### config.mk
export PLATFORM = ihp-sg13g2
export DESIGN_NAME = qif_synaptic_current
export DESIGN_NICKNAME = d
export VERILOG_FILES = /design/src/rtl/qif_synaptic_current.sv
export SDC_FILE = /design/constraint.sdc
export NUM_CORES = 1
export LEC_CHECK = 0
export BUFFER_PORTS_ARGS = -buffer_cell sg13g2_buf_2
export CORE_MARGIN = 25
export CORE_UTILIZATION = 50
export CTS_CLUSTER_DIAMETER = 120
export CTS_CLUSTER_SIZE = 6
export DETAILED_ROUTE_END_ITERATION = 16
export PLACE_DENSITY = 0.77
export SETUP_SLACK_MARGIN = 0.05
export SLEW_MARGIN = 10
export SYNTH_ARGS = -nofsm -noshare
export SYNTH_HDL_FRONTEND = slang
export SYNTH_SLANG_ARGS = --single-unit
### constraint.sdc
create_clock -name clk -period 6.8 [get_ports clk]
set_input_delay 0.34 -clock clk [delete_from_list [all_inputs] [get_ports clk]]
set_output_delay 0.34 -clock clk [all_outputs]
set_load 0.01 [all_outputs]
### src/rtl/qif_synaptic_current.sv
// qif_synaptic_current: leaky synaptic current integrator feeding the QIF neuron.
//
// Once per frame the current leaks by i_syn >>> DECAY_SHIFT, then the weight of
// every channel that spiked since the previous snapshot is added, one channel
// per cycle. The saturated 8-bit result appears on i_syn with a one-cycle
// i_syn_valid pulse. A frame is SNAP + N_IN x ACC + OUT = 10 cycles.
//
// Ports:
//   clk, reset   clock, asynchronous active-high reset
//   en           run enable; a new frame starts only while high
//   spike_in     presynaptic spike lines, bit k = channel k
//   wt_valid     weight write request (wt_addr, wt_data held until accepted)
//   wt_ready     write accepted this cycle when high (low during ACC)
//   wt_addr      channel whose weight is written
//   wt_data      signed weight
//   i_syn        signed saturated synaptic current
//   i_syn_valid  one-cycle pulse when i_syn updates
//   sat_flag     sticky: some frame result was clamped
//   sat_clr      clears sat_flag (a simultaneous set wins)
module qif_synaptic_current #(
    parameter int N_IN        = 8,
    parameter int DECAY_SHIFT = 3,
    parameter int ACC_W       = 12,
    parameter int IDX_W       = $clog2(N_IN)
) (
    input  logic                    clk,
    input  logic                    reset,
    input  logic                    en,
    input  logic [N_IN-1:0]         spike_in,
    input  logic                    wt_valid,
    output logic                    wt_ready,
    input  logic [IDX_W-1:0]        wt_addr,
    input  logic signed [7:0]       wt_data,
    output logic signed [7:0]       i_syn,
    output logic                    i_syn_valid,
    output logic                    sat_flag,
    input  logic                    sat_clr
);
    typedef enum logic [1:0] {IDLE, SNAP, ACC, OUT} state_t;

    localparam logic signed [ACC_W-1:0] MAX_V = ACC_W'(127);
    localparam logic signed [ACC_W-1:0] MIN_V = ACC_W'(-128);

    state_t                   state, state_nxt;
    logic [N_IN-1:0]          pending, snap;
    logic signed [ACC_W-1:0]  acc;
    logic [IDX_W-1:0]         idx;
    logic signed [7:0]        w [N_IN];

    logic signed [ACC_W-1:0]  i_ext, leak, w_ext;
    logic                     sat_hi, sat_lo;
    logic signed [7:0]        clamped;

    assign i_ext    = {{(ACC_W-8){i_syn[7]}}, i_syn};
    // Shifting the sign-extended value equals shifting the 8-bit value first.
    assign leak     = i_ext >>> DECAY_SHIFT;
    assign w_ext    = {{(ACC_W-8){w[idx][7]}}, w[idx]};
    assign sat_hi   = acc > MAX_V;
    assign sat_lo   = acc < MIN_V;
    assign clamped  = sat_hi ? 8'h7F : sat_lo ? 8'h80 : acc[7:0];
    assign wt_ready = state != ACC;

    always_comb begin
        state_nxt = state;
        case (state)
            IDLE: state_nxt = en ? SNAP : IDLE;
            SNAP: state_nxt = ACC;
            ACC:  state_nxt = (idx == IDX_W'(N_IN - 1)) ? OUT : ACC;
            OUT:  state_nxt = en ? SNAP : IDLE;
            default: state_nxt = IDLE;
        endcase
    end

    always_ff @(posedge clk or posedge reset) begin
        if (reset) begin
            state       <= IDLE;
            pending     <= '0;
            snap        <= '0;
            acc         <= '0;
            idx         <= '0;
            i_syn       <= '0;
            i_syn_valid <= 1'b0;
            sat_flag    <= 1'b0;
            for (int k = 0; k < N_IN; k++) w[k] <= '0;
        end else begin
            state       <= state_nxt;
            i_syn_valid <= state == OUT;
            // Spikes seen during SNAP go straight into snap, so pending restarts empty.
            pending     <= (state == SNAP) ? '0 : pending | spike_in;
            if (state == SNAP) begin
                snap <= pending | spike_in;
                acc  <= i_ext - leak;
                idx  <= '0;
            end
            if (state == ACC) begin
                if (snap[idx]) acc <= acc + w_ext;
                idx <= idx + 1'b1;
            end
            if (state == OUT) i_syn <= clamped;
            // A clamp in the same cycle as sat_clr keeps the flag set.
            sat_flag <= ((state == OUT) && (sat_hi || sat_lo)) || (sat_flag && !sat_clr);
            if (wt_valid && wt_ready) w[wt_addr] <= wt_data;
        end
    end
endmodule

After elaboration in Yosys (flattened, before gate mapping)
Index checks and enable logic that the tools add are counted.
- input port bits: 24
- register bits: 107
- logic and storage cells: 62
- output and inout port bits: 11
- multiplexer cells: 19
- bitwise gates (word level): 3
- add/sub/neg operators: 3
- eq/ne operators: 5
- reduce and logical (&&, ||, !) cells: 10
- magnitude comparators: 6
- operator list (cell ; number):
    $bwmux 64 ; 1
    $mux 8 ; 6
    $mux 12 ; 3
    $bmux 8 s3 ; 1
    $demux 8 s3 ; 1
    $add 12x8->12 ; 1
    $gt 12x8->1 const B ; 1
    $lt 12x8->1 const B ; 1
    $sub 8x5->9 ; 1
    $ge 4x4->1 const B ; 2
    $not 3->4 ; 2
    $or 8x8->8 ; 1
    $mux 3 ; 2
    $pmux 2 s3 ; 1
    $eq 2x2->1 const B ; 2
    $logic_and 1x1->1 ; 4
    $lt 3x4->1 const B ; 1
    $lt 4x1->1 const B ; 1
    $add 3x1->3 const B ; 1
    $bmux 1 s3 ; 1
    $eq 3x3->1 const B ; 1
    $mux 1 ; 3
    $eq 2x1->1 const B ; 1
    $logic_not 2->1 ; 1
    5 further kinds ; 6

Longest topological paths before layout
Gate-level depths: netlist (run 1).
- depth in word-level cells: 7
- gate-level depth with buffers: 13
- gate-level depth less buffers: 8

Worst setup path before layout (run 1)
No wires, ideal clock.
- kind: register to register
- start point: register idx[2]
- end point: register acc[11]
- buffers on the path: 4
- data arrival time: 1.615 ns
- path slack: 5.051 ns
- period minus slack after synthesis: 1.749 ns
- cell stages (with the launch flop): 13
- setup time: 0.134 ns
- required time: 6.666 ns
- path through: dfrbpq_1 buf_16 buf_16 mux4_1 mux2_2 a22oi_1 o21ai_1 buf_4 and3_2 buf_8 a221oi_1 or3_1 nand4_1
- longest elaborated chain between the ends: 7
- elaborated cells between the ends (all ways): 9
- those cells by class: add/sub (1); mux (7); bitwise (1)
- ends and longest elaborated chain (what ; RTL line ; source):
    start: declaration ; 47 ; logic [IDX_W-1:0] idx;
    start signal: assignment ; 97 ; idx <= idx + 1'b1;
    $not 3->4 (not written as such) ; 57 ; assign w_ext = {{(ACC_W-8){w[idx][7]}}, w[idx]};
    $bmux 8 s3 ; 57 ;
    $mux 8 (not written as such) (2 in a row) ; 57 ;
    $add 12x8->12 ; 96 ; if (snap[idx]) acc <= acc + w_ext;
    $mux 12 (*) ; 96 ;
    $mux 12 (*) ; 95 ; if (state == ACC) begin
    end signal: assignment ; 92 ; acc <= i_ext - leak;
    end signal: assignment ; 96 ;
    end: declaration ; 46 ; logic signed [ACC_W-1:0] acc;
Every way passes the cells marked *; elsewhere a longest branch is shown, timed or not. The select of a mux whose other input is x is not followed.
A chain may end at the register's enable or synchronous reset.

Worst setup path in the final report (run 1)
- start point: register idx[2]
- end point: register acc[10]
The elaborated chain is that of the path after synthesis.

==> results of run 1 <==
==> worst max-delay path: stages (launching register included) <==
cell,delay (ps)
dfrbpq_1,250
buf_1,320
buf_1,310
mux4_1,290
mux2_1,140
buf_1,170
nand2_1,130
and4_1,260
and4_1,220
or2_1,130
a22oi_1,80
a22oi_1,100
==> layout make-up <==
class                      count  area [sq um]  area share, %
inverter                      11          59.9          0.526
clock inverter                 5          27.2          0.239
clock buffer                  17           749           6.58
sequential                   107          5240           46.0
multi-input combinational    371          4700           41.3
timing repair buffer          76           613           5.38
==> routing by layer <==
layer / GRT usage [%] / up-vias / routed length [um]
Metal1: - / 2114 / -
Metal2: 15.9 / 1901 / 9220
Metal3: 9.69 / 151 / 7710
Metal4: 0.263 / 0 / 867
Metal5: 0 / - / 0
==> state kept, by name, indices dropped and copies added, names as in the netlist <==
signal and flops:
acc 12, i_syn 8, i_syn_valid 1, idx 3, pending 8, sat_flag 1
snap 8, state 2, w 64
==> worst paths after layout <==
| check | cells past startpoint | to | slack, ps | start |
|---|---|---|---|---|
| setup / recovery | 11 | acc[10] | 4270 | idx[2] |
| hold / removal | 3 | state[0] | 220 | en |
| setup reg to reg | 11 | acc[10] | 4270 | idx[2] |
| hold reg to reg | 2 | snap[6] | 300 | snap[6] |
| max in group asynchronous | 6 | pending[4] | 5520 | reset |
| min in group asynchronous | 2 | w[42] | 370 | reset |
==> power by group <==
group          switching, mW  internal, mW
registers              0.137          1.25
clock network          0.178         0.354
logic                  0.538         0.487
==> cells in the mapped netlist, drive strengths merged (7+ instances only) <==
cell    number  area share, %
dfrbpq     107             50
mux2        79             14
buf         54            5.2
nor2        49            3.4
o21ai       44            3.8
nand2       35            2.4
a21oi       24            2.1
mux4        18            6.5
nand4       15            1.5
nand3       13            1.1
nor2b       13            1.1
a22oi       11            1.1
inv         11           0.57
nand2b      11           0.95
xnor2        9            1.2
and2         7           0.60
or3          7           0.84
==> through the flow <==
stage	hold WS (ps)	worst slack (ps)
2_1_floorplan	281	4410
3_3_place_gp	295	4450
3_5_place_dp	298	4310
4_1_cts	206	4310
5_1_grt	197	4100
6_report	215	4270
==> cell families (layout without fill, tap and decap cells) <==
family	after synthesis	count (layout)
muxes	97	97
buffers and inverters	65	109
xor gates and xnor gates	11	11
DFF	107	107
AOI/OAI and AO/OA	88	88
and+or+nand+nor	175	175
==> flow_metrics.py, run 1 <==
metrics = {
    "place": {
        "dpl_cell_area_sq_mm": 0.0106,
        "gp_congestion": 0.499,
        "io_buffers": 34,
        "place_hpwl_mm": 13.4,
        "place_inst": 565,
    },
    "clocking": {
        "clockBufferDepth": 2,
        "h-tree-depth": 4,
        "cts.reportedPaths.clkPinSlew_ps": 30,
        "root_buffer": "buf_8",
        "cts_hold_buf": 0,
        "post_cts_resize_count": 0,
        "numClockSinks": 107,
        "insertion_delay_ps": 300,
        "post-cts-setup-buffers": 0,
        "cts_inserted_buffers": 17,
        "tritoncts": "done",
    },
    "drt": {
        "drt.antenna.violating_nets": 0,
        "viasPerCell": 7.10,
        "via_count": 4166,
        "drtIter0Drc": 273,
        "finalWirelength_mm": 17.8,
        "wire_per_inst_um": 30.3,
        "dr.pass1.iters": 4,
        "drc": 0,
    },
    "layout": {
        "diodes": 0,
        "final_cell_mix": "dfrbpq_1 (107), mux2_1 (78), nor2_1 (49)",
        "final_common_cell": "dfrbpq_1",
        "fillers": 1076,
        "area_delta_synth_final_pct": 7.94,
        "drive_gt1_share_pct": 9.20,
        "design_area_sq_mm": 0.0114,
        "fin_util_pct": 54.9,
        "fin_nets": 608,
        "final_cell_count_no_fill": 587,
    },
    "global_route": {
        "grt_pass1_wl_mm": 28.0,
        "track_usage_pct": 6.28,
        "grt-ovfl-total": 0,
        "antenna_found_initial": 0,
        "grt_max_degree": 17,
        "grt_pass1_vias": 4156,
    },
    "sta": {
        "slew_headroom_pct": 66.7,
        "finalHoldViolations": 0,
        "period_share_pct": 37.1,
        "fin_tns_setup_ps": 0,
        "final.min_clock_period_ps": 2530,
        "slew_viol_final": 0,
        "rsz0062_at_grt": "false",
        "fmax_mhz": 396,
        "tightest_slew_ps": 835,
        "drv_fanout": 1,
        "skew_ps": 13.5,
        "finalSetupViolCount": 0,
    },
    "power": {
        "p_leak_nw": 665,
        "power_mw": 2.95,
        "ir_drop_mv": 2.64,
        "cellPowerDensity_mw_per_mm2": 259,
    },
    "synth": {
        "yosys_warnings": 1,
        "synth_xor_area_share_pct": 1.51,
        "netlist_area_sq_mm": 0.0106,
        "synth_seq_cells": 107,
        "yosysSeqAreaShare_pct": 49.7,
        "synthCells": 543,
        "synthMuxAreaShare_pct": 20.1,
        "synth_compound_area_share_pct": 8.20,
        "synthFlopType": "dfrbpq_1",
        "synth_cell_types": 34,
        "syn_nets": 567,
        "synth_comb_area_leader": "multiplexers",
        "syn_area_per_cell_sq_um": 19.4,
        "synth_simple_gate_area_share_pct": 14.7,
    },
    "worst_setup_path": {
        "critPathLaunchType": "register",
        "worstSetupPathType": "reg -> reg",
        "worstPathRequired_ps": 6960,
        "worstPathMaxFanout": 8,
        "crit_arrival_ps": 2680,
        "cp-end-kind": "register",
    },
    "floorplanning": {
        "dieArea_sq_mm": 0.0381,
        "ioPinCount": 35,
        "die_h_um": 195,
        "die_w_um": 195,
        "initial_utilization_pct": 50.8,
        "row_count": 38,
        "num_tap_cells": 0,
        "core_sq_mm": 0.0208,
    },
    "run": {
        "drv_cap": 0,
    },
    "status": {
        "status": "finished with violations",
        "violations": "fanout limit",
    },
    "worst_hold_path": {
        "worstHoldPathType": "in -> reg",
    },
}
Power figures use the tool's default switching activity.
==> run 2, diff against run 1 <==
Settings changed: ABC_AREA set to 1, PLACE_DENSITY 0.77 to 0.8.
Clock period 6.8 ns to 2 ns, I/O delays scaled along.
==> run 2 against run 1 <==
Die area is 2.6% lower. Combinational power grew to 3.0 times the previous value. Final area is 2.4% higher. Highest routed layer is now Metal5. Sequential power grew to 3.4 times the previous value. First-iteration DRC count is 12% lower. Critical endpoint is now acc[11]. Flip-flop and latch count stayed put. Critical path depth is 11 higher. The run still ends with fanout limit unresolved. Fmax is 29% higher. Utilization is 3.8 points higher. Clock skew is 1.6 ps lower. Power grew to 3.3 times the previous value. Largest power group unchanged. Register-to-register slack worse by 4200 ps.
==> flow_metrics.py, run 2 <==
metrics = {
    "place": {
        "place_hpwl_mm": 13.9,
        "dpl_cell_area_sq_mm": 0.0105,
        "io_buffers": 34,
        "gp_congestion": 0.503,
        "pre_cts_ws_ps": 6.03,
        "place_inst": 744,
    },
    "clocking": {
        "numClockSinks": 107,
        "clockBufferDepth": 2,
        "cts.reportedPaths.clkPinSlew_ps": 30,
        "cts_inserted_buffers": 17,
        "tritoncts": "done",
        "root_buffer": "buf_8",
        "insertion_delay_ps": 300,
        "h-tree-depth": 4,
    },
    "worst_hold_path": {
        "whs_path_depth": 3,
        "min-delay-start": "wt_addr[0]",
        "min_to": "w[4]",
        "worstHoldPathType": "in -> reg",
    },
    "sta": {
        "fmax_mhz": 511,
        "drv_fanout": 1,
        "finalSetupViolCount": 0,
        "rsz0062_at_grt": "true",
        "setup_ws_ps": 44.2,
        "final.min_clock_period_ps": 1960,
        "period_share_pct": 97.8,
        "slew_headroom_pct": 84.8,
        "fin_tns_setup_ps": 0,
        "skew_ps": 11.9,
        "slew_viol_final": 0,
        "finalHoldViolations": 0,
        "tightest_slew_ps": 382,
    },
    "worst_setup_path": {
        "critPathLaunchType": "register",
        "reg2regPathDepth": 22,
        "crit_path_top_delay_cell": "dfrbpq_2",
        "r2r_start": "idx[2]",
        "slowest_delay_ps": 240,
        "worstSetupPathType": "reg -> reg",
        "r2r_slack_ps": 40,
        "worstPathMaxFanout": 8,
        "cp_common_cell": "nand2_2",
        "path_cells": "buf_8 -> buf_1 -> nor2_1 -> nor3_1 -> nor2_1 -> nand2_2 -> nor2_1 -> o21ai_1 -> nand2_2 -> nand2_2 -> nand2_2 -> nand2_2 -> nand2_2 -> nand2_2 -> nand3_1 -> nand2_2 -> nand4_1 -> nand3_1 -> nand2_2 -> nand2b_2 -> nor2b_2 -> nor2b_2",
        "cp-end-kind": "register",
        "reg2reg_to": "acc[11]",
        "crit_arrival_ps": 2140,
        "worstPathRequired_ps": 2190,
    },
    "floorplanning": {
        "die_h_um": 193,
        "die_w_um": 193,
        "row_count": 37,
        "initial_utilization_pct": 51.2,
        "num_tap_cells": 0,
        "ioPinCount": 35,
        "core_sq_mm": 0.0199,
        "dieArea_sq_mm": 0.0371,
    },
    "drt": {
        "dr.pass1.iters": 4,
        "via_count": 4952,
        "drtIter0Drc": 240,
        "viasPerCell": 6.26,
        "wire_per_inst_um": 23.4,
        "drc": 0,
        "finalWirelength_mm": 18.5,
        "drt.antenna.violating_nets": 0,
    },
    "layout": {
        "design_area_sq_mm": 0.0117,
        "drive_gt1_share_pct": 11.6,
        "diodes": 0,
        "largest_register_ffs": 64,
        "fin_nets": 812,
        "area_delta_synth_final_pct": 14.5,
        "largestRegisters": "w x64, acc x12",
        "final_cell_mix": "nand2_1 (128), o21ai_1 (127), dfrbpq_1 (105)",
        "regMostFlops": "w",
        "final_cell_count_no_fill": 791,
        "final_common_cell": "nand2_1",
    },
    "global_route": {
        "gr-usage-metal2_pct": 16.6,
        "grt_max_degree": 17,
        "grt_pass1_vias": 4861,
        "metal3_usage_pct": 10.7,
        "grt_pass1_wl_mm": 29.3,
        "grt-busiest-layer": "Metal2",
        "antenna_found_initial": 0,
        "grt-ovfl-total": 0,
        "grtUsagemetal4_pct": 0.158,
        "track_usage_pct": 6.70,
    },
    "synth": {
        "netlist_area_sq_mm": 0.0102,
        "synth.most_common_cell": "nand2_1",
        "synth_top_cell_by_area": "dfrbpq_1",
        "synthFlopType": "dfrbpq_1",
        "yosysSeqAreaShare_pct": 51.5,
        "yosys_warnings": 1,
        "syn_area_per_cell_sq_um": 14.9,
        "syn_nets": 707,
        "synth_area_leaders": "dfrbpq_1 (51%), o21ai_1 (11%), nand2_1 (9.4%), nor2_1 (4.1%), inv_1 (3.7%)",
        "yosysTopAreaCellShare_pct": 51.5,
        "synthCells": 683,
        "synth_seq_cells": 107,
        "synth_cell_types": 28,
        "synthTopCellsByCount": "nand2_1 (132), o21ai_1 (127), dfrbpq_1 (107)",
    },
    "status": {
        "status": "finished with violations",
        "violations": "fanout limit",
    },
    "power": {
        "p_leak_nw": 593,
        "ir_drop_mv": 19.8,
        "power_mw": 9.62,
        "cellPowerDensity_mw_per_mm2": 825,
    },
    "run": {
        "drv_cap": 0,
    },
}
run 2: cell types whose count changed in the layout (fill, tap and decap cells not counted), sizes merged, moves of 8 or more:
cell and delta:
buf +35, nand2 +108, nor2 +8, a21oi +17, nand4 -14, dlygate4sd3 +10, mux2 -77, mux4 -18
nand3 +23, o21ai +83, inv +62
run 2: worst max path at each step:
| stage | cells after the start | start | slack, ps | end |
|---|---|---|---|---|
| floorplan | 22 | idx[2] | 250 | acc[11] |
| global placement | 23 | idx[2] | 100 | acc[11] |
| detailed placement | 23 | idx[2] | 6 | acc[11] |
| CTS | 19 | idx[0] | 60 | acc[11] |
| global route | 21 | idx[2] | -50 | acc[11] |
| finish | 22 | idx[2] | 40 | acc[11] |
run 2: cells by family after synthesis:
kind of cell / Yosys count / share of synthesized area, %
AND/OR/NAND/NOR: 276 / 21.6
AO/OA/AOI/OAI: 177 / 16.0
XOR/XNOR: 13 / 1.85
flip-flops: 107 / 51.5
buffers and inverters: 108 / 8.66
multiplexers: 2 / 0.356
run 2: area by class of cell:
cell class                      count  area, sq um
Clock buffer                       17          749
Fill cell                        1038         8210
Inverter                           73          437
Timing Repair Buffer              121         1120
Clock inverter                      5         27.2
Multi-Input combinational cell    468         4080
Sequential cell                   107         5250
run 2: power breakdown:
group,switching [mW],internal (mW),total (mW)
Clock,0.601,1.20,1.81
Sequential,0.433,4.27,4.70
Combinational,1.83,1.28,3.11
run 2: per-stage QoR:
step	util (%)	hold WS [ps]
after floorplan	-	181
after global placement	53.0	246
after detailed placement	53.0	248
after CTS	57.5	1.03
after global routing	58.7	20.6
final	58.7	35.0
run 2: critical path: cells and delay by family, from the launching register on:
kind                   cells  cell delay [ps]
AND/OR/NAND/NOR           19             1290
flip-flops                 1              240
AO/OA/AOI/OAI              1              140
buffers and inverters      2              180
run 2: repair_timing:
| item | CTS | global route |
|---|---|---|
| gates cloned | 0 | 0 |
| pin swaps | 1 | 6 |
| setup buffers | 1 | 14 |
| endpoints found under the hold margin | 6 | 4 |
| resized for setup | 3 | 18 |
| hold buffers | 6 | 4 |
| endpoints found under the setup margin | 1 | 12 |
run 2: metal layers:
| layer | part of all wire (%) | vias up | wire [um] |
|---|---|---|---|
| Metal5 | 0.092 | - | 17 |
| Metal4 | 5.6 | 3 | 1030 |
| Metal3 | 43 | 184 | 8020 |
| Metal2 | 51 | 2241 | 9440 |
| Metal1 | - | 2524 | - |
